--- src/rtl/ft_recovery_seq.sv ---
// Recovery sequencer: halts the lockstep cores, restores regs 1..NUM_REGS-1 from safe memory, reloads PC, pulses done.
// Optional running-XOR checksum of the restored state is enabled by defining FT_RECOVERY_CHECKSUM_EN.
module ft_recovery_seq #(
  parameter int unsigned ADDR_WIDTH = 5,
  parameter int unsigned DATA_WIDTH = 32,
  parameter int unsigned NUM_REGS   = 32
) (
  input  logic                  clk_i,
  input  logic                  rst_ni,
  input  logic                  recover_i,
  output logic [ADDR_WIDTH-1:0] safe_raddr_o,
  input  logic [DATA_WIDTH-1:0] safe_rdata_i,
  input  logic [DATA_WIDTH-1:0] safe_pc_i,
`ifdef FT_RECOVERY_CHECKSUM_EN
  input  logic [DATA_WIDTH-1:0] safe_chk_i,
`endif
  output logic                  rf_we_o,
  output logic [ADDR_WIDTH-1:0] rf_waddr_o,
  output logic [DATA_WIDTH-1:0] rf_wdata_o,
  output logic                  pc_load_o,
  output logic [DATA_WIDTH-1:0] pc_o,
  output logic                  halt_o,
  output logic                  done_o,
  output logic                  err_o
);

  typedef enum logic [2:0] {S_IDLE, S_COPY, S_FLUSH, S_PC, S_DONE} state_t;

  localparam logic [ADDR_WIDTH-1:0] LAST_REG = ADDR_WIDTH'(NUM_REGS - 1);
  localparam logic [ADDR_WIDTH-1:0] FIRST_REG = ADDR_WIDTH'(1);

  state_t                  state_q, state_d;
  logic [ADDR_WIDTH-1:0]   cnt_q, cnt_d;
  logic                    recover_q;
  logic                    start;
  logic [ADDR_WIDTH-1:0]   raddr_d, waddr_d;
  logic                    we_d, pc_load_d, halt_d, done_d;
  logic [DATA_WIDTH-1:0]   pc_d;

  // Next-state and next-output logic; outputs are registered from the next state.
  always_comb begin
    state_d   = state_q;
    cnt_d     = cnt_q;
    start     = recover_i && !recover_q;
    case (state_q)
      S_IDLE: begin
        if (start) begin
          state_d = S_COPY;
          cnt_d   = FIRST_REG;
        end
      end
      S_COPY: begin
        if (cnt_q == LAST_REG) state_d = S_FLUSH;
        else                   cnt_d   = cnt_q + FIRST_REG;
      end
      S_FLUSH: state_d = S_PC;
      S_PC:    state_d = S_DONE;
      S_DONE:  state_d = S_IDLE;
      default: state_d = S_IDLE;
    endcase
    halt_d    = (state_d != S_IDLE);
    raddr_d   = (state_d == S_COPY) ? cnt_d : '0;
    // Write port trails the read port by one stage to match memory read latency.
    we_d      = (state_q == S_COPY);
    waddr_d   = (state_q == S_COPY) ? cnt_q : '0;
    pc_load_d = (state_d == S_PC);
    pc_d      = (state_d == S_PC) ? safe_pc_i : '0;
    done_d    = (state_d == S_DONE);
  end

  always_ff @(posedge clk_i or negedge rst_ni) begin
    if (!rst_ni) begin
      state_q      <= S_IDLE;
      cnt_q        <= FIRST_REG;
      recover_q    <= 1'b0;
      safe_raddr_o <= '0;
      rf_we_o      <= 1'b0;
      rf_waddr_o   <= '0;
      pc_load_o    <= 1'b0;
      pc_o         <= '0;
      halt_o       <= 1'b0;
      done_o       <= 1'b0;
    end else begin
      state_q      <= state_d;
      cnt_q        <= cnt_d;
      recover_q    <= recover_i;
      safe_raddr_o <= raddr_d;
      rf_we_o      <= we_d;
      rf_waddr_o   <= waddr_d;
      pc_load_o    <= pc_load_d;
      pc_o         <= pc_d;
      halt_o       <= halt_d;
      done_o       <= done_d;
    end
  end

  // Read data arrives one cycle after the address, so it is forwarded straight to the write port.
  assign rf_wdata_o = rf_we_o ? safe_rdata_i : '0;

`ifdef FT_RECOVERY_CHECKSUM_EN
  logic [DATA_WIDTH-1:0] xor_q, xor_d;
  logic                  err_q, err_d;

  // Running XOR over every restored word and the reloaded PC.
  always_comb begin
    xor_d = xor_q;
    if (state_q == S_IDLE && state_d == S_COPY) begin
      xor_d = '0;
    end else begin
      if (rf_we_o)          xor_d = xor_d ^ safe_rdata_i;
      if (state_q == S_PC)  xor_d = xor_d ^ pc_o;
    end
    err_d = (state_d == S_DONE) && (xor_d != safe_chk_i);
  end

  always_ff @(posedge clk_i or negedge rst_ni) begin
    if (!rst_ni) begin
      xor_q <= '0;
      err_q <= 1'b0;
    end else begin
      xor_q <= xor_d;
      err_q <= err_d;
    end
  end

  assign err_o = err_q;
`else
  assign err_o = 1'b0;
`endif

endmodule

--- config.mk ---
export PLATFORM = ihp-sg13g2
export DESIGN_NAME = ft_recovery_seq
export DESIGN_NICKNAME = d
export VERILOG_FILES = /design/src/rtl/ft_recovery_seq.sv
export SDC_FILE = /design/constraint.sdc
export NUM_CORES = 1
export LEC_CHECK = 0
export ABC_AREA = 1
export BUFFER_PORTS_ARGS = -buffer_cell sg13g2_buf_2
export CORE_ASPECT_RATIO = 1.2
export CORE_UTILIZATION = 47
export DETAILED_ROUTE_END_ITERATION = 6
export GPL_TIMING_DRIVEN = 1
export MAX_ROUTING_LAYER = Metal4
export PLACE_DENSITY_LB_ADDON = 0.05
export SETUP_SLACK_MARGIN = 0.3
export SYNTH_ARGS = -nofsm -noshare
export SYNTH_HDL_FRONTEND = slang
export SYNTH_SLANG_ARGS = --single-unit
--- constraint.sdc ---
create_clock -name clk_i -period 1.5 [get_ports clk_i]
set_clock_uncertainty 0.2 [all_clocks]
set_input_delay 0.225 -clock clk_i [delete_from_list [all_inputs] [get_ports clk_i]]
set_output_delay 0.225 -clock clk_i [all_outputs]
set_load 0.01 [all_outputs]
==> results of run 1 <==
[worst register-to-register path: stages (launching register included)]
cell	delay, ps
dfrbpq_1	200
nand2b_1	120
nor2_2	80
inv_2	80
buf_1	160
nor2b_1	110
[placed cells by master, fill, tap and decap left out, drive strengths merged]
master       synthesis  final
and2                 1      1
dlygate4sd3          0     34
nor2                17     17
nand2b               1      1
a21oi                1      1
nand3b               1      1
nand3                5      5
nand2               44     44
inv                 44     46
tielo                1      1
nor2b               36     36
o21ai                1      1
buf                  8    176
xnor2                1      1
nand4                1      1
dfrbpq              54     54
nor3                 1      1
[registers in the layout, summed over array words and instances, names as in the netlist]
register / cells
recover_q: 1
pc_o: 32
halt_o: 1
state_q: 2
safe_raddr_o: 5
rf_we_o: 1
rf_waddr_o: 5
done_o: 1
cnt_q: 5
pc_load_o: 1
[metal layers]
layer   share of wire  routed length (um)  vias to the layer above
Metal5              0                   0                        -
Metal4          0.040                 441                        0
Metal3           0.42                4540                       64
Metal2           0.54                5950                      856
Metal1              -                   -                     1079
[repair_timing]
action	in CTS	in global routing
setup buffers	1	2
setup endpoints to repair	21	23
hold buffers	33	1
endpoints found under the hold margin	33	1
resized for setup	13	52
[worst paths after layout]
check                      startpoint             end  slack [ps]
min in group asynchronous      rst_ni        pc_o[15]         130
hold reg to reg              cnt_q[0]   rf_waddr_o[0]         100
setup reg to reg               done_o         pc_o[8]         420
setup / recovery              rf_we_o  rf_wdata_o[21]         240
max in group asynchronous      rst_ni        pc_o[28]         650
hold / removal               cnt_q[0]   rf_waddr_o[0]         100
[synth_stat cells]
cell	number
nor2_2	7
inv_2	1
nor2b_1	35
nand3_1	5
xnor2_1	1
buf_4	3
nand4_1	1
a21oi_2	1
nand2_2	3
inv_1	41
nor3_1	1
nor2_1	10
nand2b_1	1
nand2_1	41
nor2b_2	1
nand3b_1	1
and2_1	1
inv_4	2
o21ai_1	1
buf_1	5
tielo	1
dfrbpq_1	54
[power by group through the flow]
stage	clock network, mW	registers (mW)	logic, mW
floorplan	0	2.38	0.466
global placement	0	2.36	0.919
detailed placement	0	2.36	0.928
CTS	0.514	2.34	1.07
global route	0.558	2.35	1.45
finish	0.496	2.34	1.35
[area by class of cell]
cell class                 instances  area, um2
clock inverter                     2       10.9
timing repair buffer             201       2350
fill                             294       1730
tie                                1       7.26
inverter                          44        279
multi-input combinational        110       1010
clock buffer                       9        131
sequential                        54       2650
[cells by family after synthesis]
family / Yosys count / share of synthesized area
AOI/OAI and AO/OA: 2 / 0.00600
xor gates and xnor gates: 1 / 0.00370
buffers and inverters: 52 / 0.0845
DFF: 54 / 0.673
other: 1 / 0.00185
and+or+nand+nor: 107 / 0.230
==> results.toml, run 1 <==
[detailed_routing]
vias = 1999
antenna_left = 0
drt_iter0_drc = 111
wirelength_um = 10900
viasPerCell = 4.75
drc = 0
wl_per_cell_um = 26.0
firstDrtPassIters = 4

[clock_network]
cts_tree = "built"
cts-buffers-inserted = 9
htree_levels = 3
clock_latency_ps = 230
numClockSinks = 54
root_buffer = "buf_4"
clkTransAtPathRegs_ps = 50
cts_max_path_buffers = 2

[cells_and_area]
finalNonFillerCells = 421
fin_util = 0.788
n_antenna_cell = 0
drive_gt1_frac = 0.501
fin_area_um2 = 6430
fin_nets = 488
syn_to_final_growth_pct = 63.8

[worst_setup_path]
critical_path_buf_inv_count = 4
worstPathRequired_ps = 1070
worst_setup_path_start_kind = "flop"
cpMaxStageDelayCell = "dfrbpq_2"
worstPathCellList = "buf_8 -> buf_2 -> nand2_1 -> inv_1 -> buf_2"
critPathMostFrequentCell = "buf_2"
crit_type = "reg -> out"
path_delay_family = "buffers and inverters"
cp_max_fo = 7
crit_cells = 5
arrival_ps = 840
reg2regPathDepth = 5
endpoint_kind = "output pin"
slowest_delay_ps = 210

[grt]
grt_use_metal4 = 0
grt_max_degree = 9
grt.total_usage = 0.115
first_global_vias = 1908
gr-usage-metal3 = 0.119
grt_first_pass_wirelength_um = 14000
grt_overflow_total = 0
antenna_found_initial = 0
grt.metal2_usage = 0.224
busiest_layer = "Metal2"

[hold_path]
hold-path-cell-count = 1
hp-class = "reg -> reg"

[timing]
period_share = 0.841
min_period_ps = 1260
setup_ws_ps = 238
relSlewSlack = 0.912
hold_violations = 0
setup_tns_ps = 0
rsz0062_at_grt = "true"
holdWs_ps = 104
fanout_violations = 0
drv_slew = 0
fmax_ghz = 0.792
worst_slew_pin_slew_ps = 222
setup_viol = 0

[synthesis]
synth_top_area_cell = "dfrbpq_1"
avgSynthCellArea_um2 = 18.1
ys_seq_area_frac = 0.673
yosys.cell_types.count = 22
synth_top_area_frac = 0.673
synthCells = 217
yosys-top-cells-area = "dfrbpq_1 (67%), nor2b_1 (8.1%), nand2_1 (7.6%)"
syn_area_um2 = 3930
syn-num-nets = 284
ys_ff_latch = 54
synth_warnings = 1

[place]
hpwl_um = 7260
gp_congestion = 0.684
dp_slack_ps = 367
dp.cells = 373
placed_cell_area_um2 = 5300
port_buffers = 144

[run]
cap_violations = 0

[pwr]
comb_power_share = 0.323
power.leakage_nw = 178
sw_frac_of_total = 0.232
p_clk_frac = 0.118
internal_power_mw = 3.21
p_total_mw = 4.19
power.density_nw_per_um2 = 650
p_sw_mw = 0.971
ir_drop_uv = 5730
seq_power_share = 0.559

[die]
initial_core_util = 0.481
die_height_um = 135
n_tap_cell = 0
die_width_um = 118
ioPinCount = 146
rows = 26
core-area_um2 = 8160
die_area_um2 = 16000

[run_status]
status = "completed"
Note: power is estimated with default switching activity, not from simulation.
==> run 2, diff against run 1 <==
CORE_UTILIZATION = 40   (was 47)
clock period = 1.1 ns   (was 1.5 ns; I/O delays follow)
==> results.toml, run 2 (synthesis results as in run 1) <==
[run_status]
status = "finished, violations left"
violations = "setup timing"

[timing]
rsz0062_at_grt = "true"
drv_slew = 0
relSlewSlack = 0.916
holdWs_ps = 56.1
hold_violations = 0
setup_tns_ps = -1710
min_period_ps = 1180
setup_viol = 32
worst_slew_pin_slew_ps = 210
period_share = 1.07
fmax_ghz = 0.851
fanout_violations = 0
setup_ws_ps = -75.1

[die]
die_width_um = 125
die_area_um2 = 18000
die_height_um = 144
n_tap_cell = 0
core-area_um2 = 9500
rows = 28
ioPinCount = 146
initial_core_util = 0.413

[run]
cap_violations = 0

[grt]
first_global_vias = 2081
grt.total_usage = 0.110
grt_first_pass_wirelength_um = 15100
grt_overflow_total = 0
grt_max_degree = 9
antenna_found_initial = 0

[cells_and_area]
n_antenna_cell = 0
seqCellArea_um2 = 2650
top_register = "pc_o"
fin_nets = 507
final_cell_mix = "buf_2 (128), dfrbpq_1 (49), nand2_2 (36), dlygate4sd3_1 (34), buf_8 (33)"
syn_to_final_growth_pct = 78.1
fillers = 394
largest_reg_flops = 32
fin_util = 0.736
mostFrequentLayoutCell = "buf_2"
drive_gt1_frac = 0.609
multiInputGateArea_um2 = 1120

[clock_network]
clkTransAtPathRegs_ps = 50
numClockSinks = 54
root_buffer = "buf_4"
cts_tree = "built"
cts_max_path_buffers = 2
clock_latency_ps = 230
htree_levels = 3
cts-buffers-inserted = 9

[detailed_routing]
firstDrtPassIters = 4
wl_per_cell_um = 25.2
drc = 0
viasPerCell = 4.63
antenna_left = 0
vias = 2062
wirelength_um = 11200
drt_iter0_drc = 110

[worst_setup_path]
cp_max_fo = 8
worstPathRequired_ps = 730
r2r_end = "cnt_q[0]"
endpoint_kind = "output pin"
arrival_ps = 810
reg2regPathDepth = 5
crit_type = "reg -> out"
r2r-start = "state_q[1]"
regToRegSetupSlack_ps = 90
worst_setup_path_start_kind = "flop"

[place]
gp_congestion = 0.661
port_buffers = 144
dp_slack_ps = 13.6
hpwl_um = 7680

[pwr]
ir_drop_uv = 10900
power.density_nw_per_um2 = 872
power.leakage_nw = 234

[hold_path]
hp-class = "in -> async"
[run 2: changes by cell type in the layout (fill, tap and decap cells not counted), sizes merged]
cell	delta
buf	+24
[run 2: power breakdown]
group / total [mW] / internal, mW / switching, mW
clock network: 0.782 / 0.358 / 0.424
logic: 2.11 / 1.16 / 0.945
registers: 3.21 / 3.09 / 0.116
[run 2: critical path: stages (launching register included)]
cell	delay, ps
dfrbpq_2	280
buf_8	130
nand2_1	60
inv_1	40
buf_2	80
[run 2: through the flow]
stage | instances | total power [mW] | cell area, um2
after CTS | 443 | 5.54 | 6410
after detailed placement | 376 | 4.57 | 5410
after floorplan | 217 | 4.04 | 4090
final | 445 | 6.10 | 7000
after global routing | 445 | 6.40 | 7000
after global placement | 376 | 4.55 | 5410
[run 2: area by class of cell]
cell class / instances / area share
Clock buffer: 14 / 0.0239
Clock inverter: 2 / 0.00156
Inverter: 44 / 0.0443
Multi-Input combinational cell: 110 / 0.161
Sequential cell: 54 / 0.379
Tie cell: 1 / 0.00104
Timing Repair Buffer: 220 / 0.389
[run 2: per-layer routing]
layer	wire, um	global-route usage	vias to the layer above
Metal1	-	-	1115
Metal2	6440	0.208	925
Metal3	4690	0.118	22
Metal4	99	0	0
Metal5	0	-	-
[run 2: repair_timing]
| item | CTS | global route |
|---|---|---|
| setup buffers | 17 | 2 |
| hold buffers | 34 | 0 |
| setup endpoints to repair | 129 | 130 |
| pin swaps | 11 | 12 |
| resized for setup | 31 | 79 |
| hold endpoints to repair | 35 | 0 |
[run 2: worst max path at each step]
stage	from	to	slack (ps)
3_5_place_dp	recover_i	safe_raddr_o[4]	10
3_3_place_gp	recover_i	safe_raddr_o[4]	30
6_report	rf_we_o	rf_wdata_o[18]	-80
4_1_cts	rf_we_o	rf_wdata_o[0]	-30
2_1_floorplan	done_o	cnt_q[0]	130
5_1_grt	rf_we_o	rf_wdata_o[18]	-140
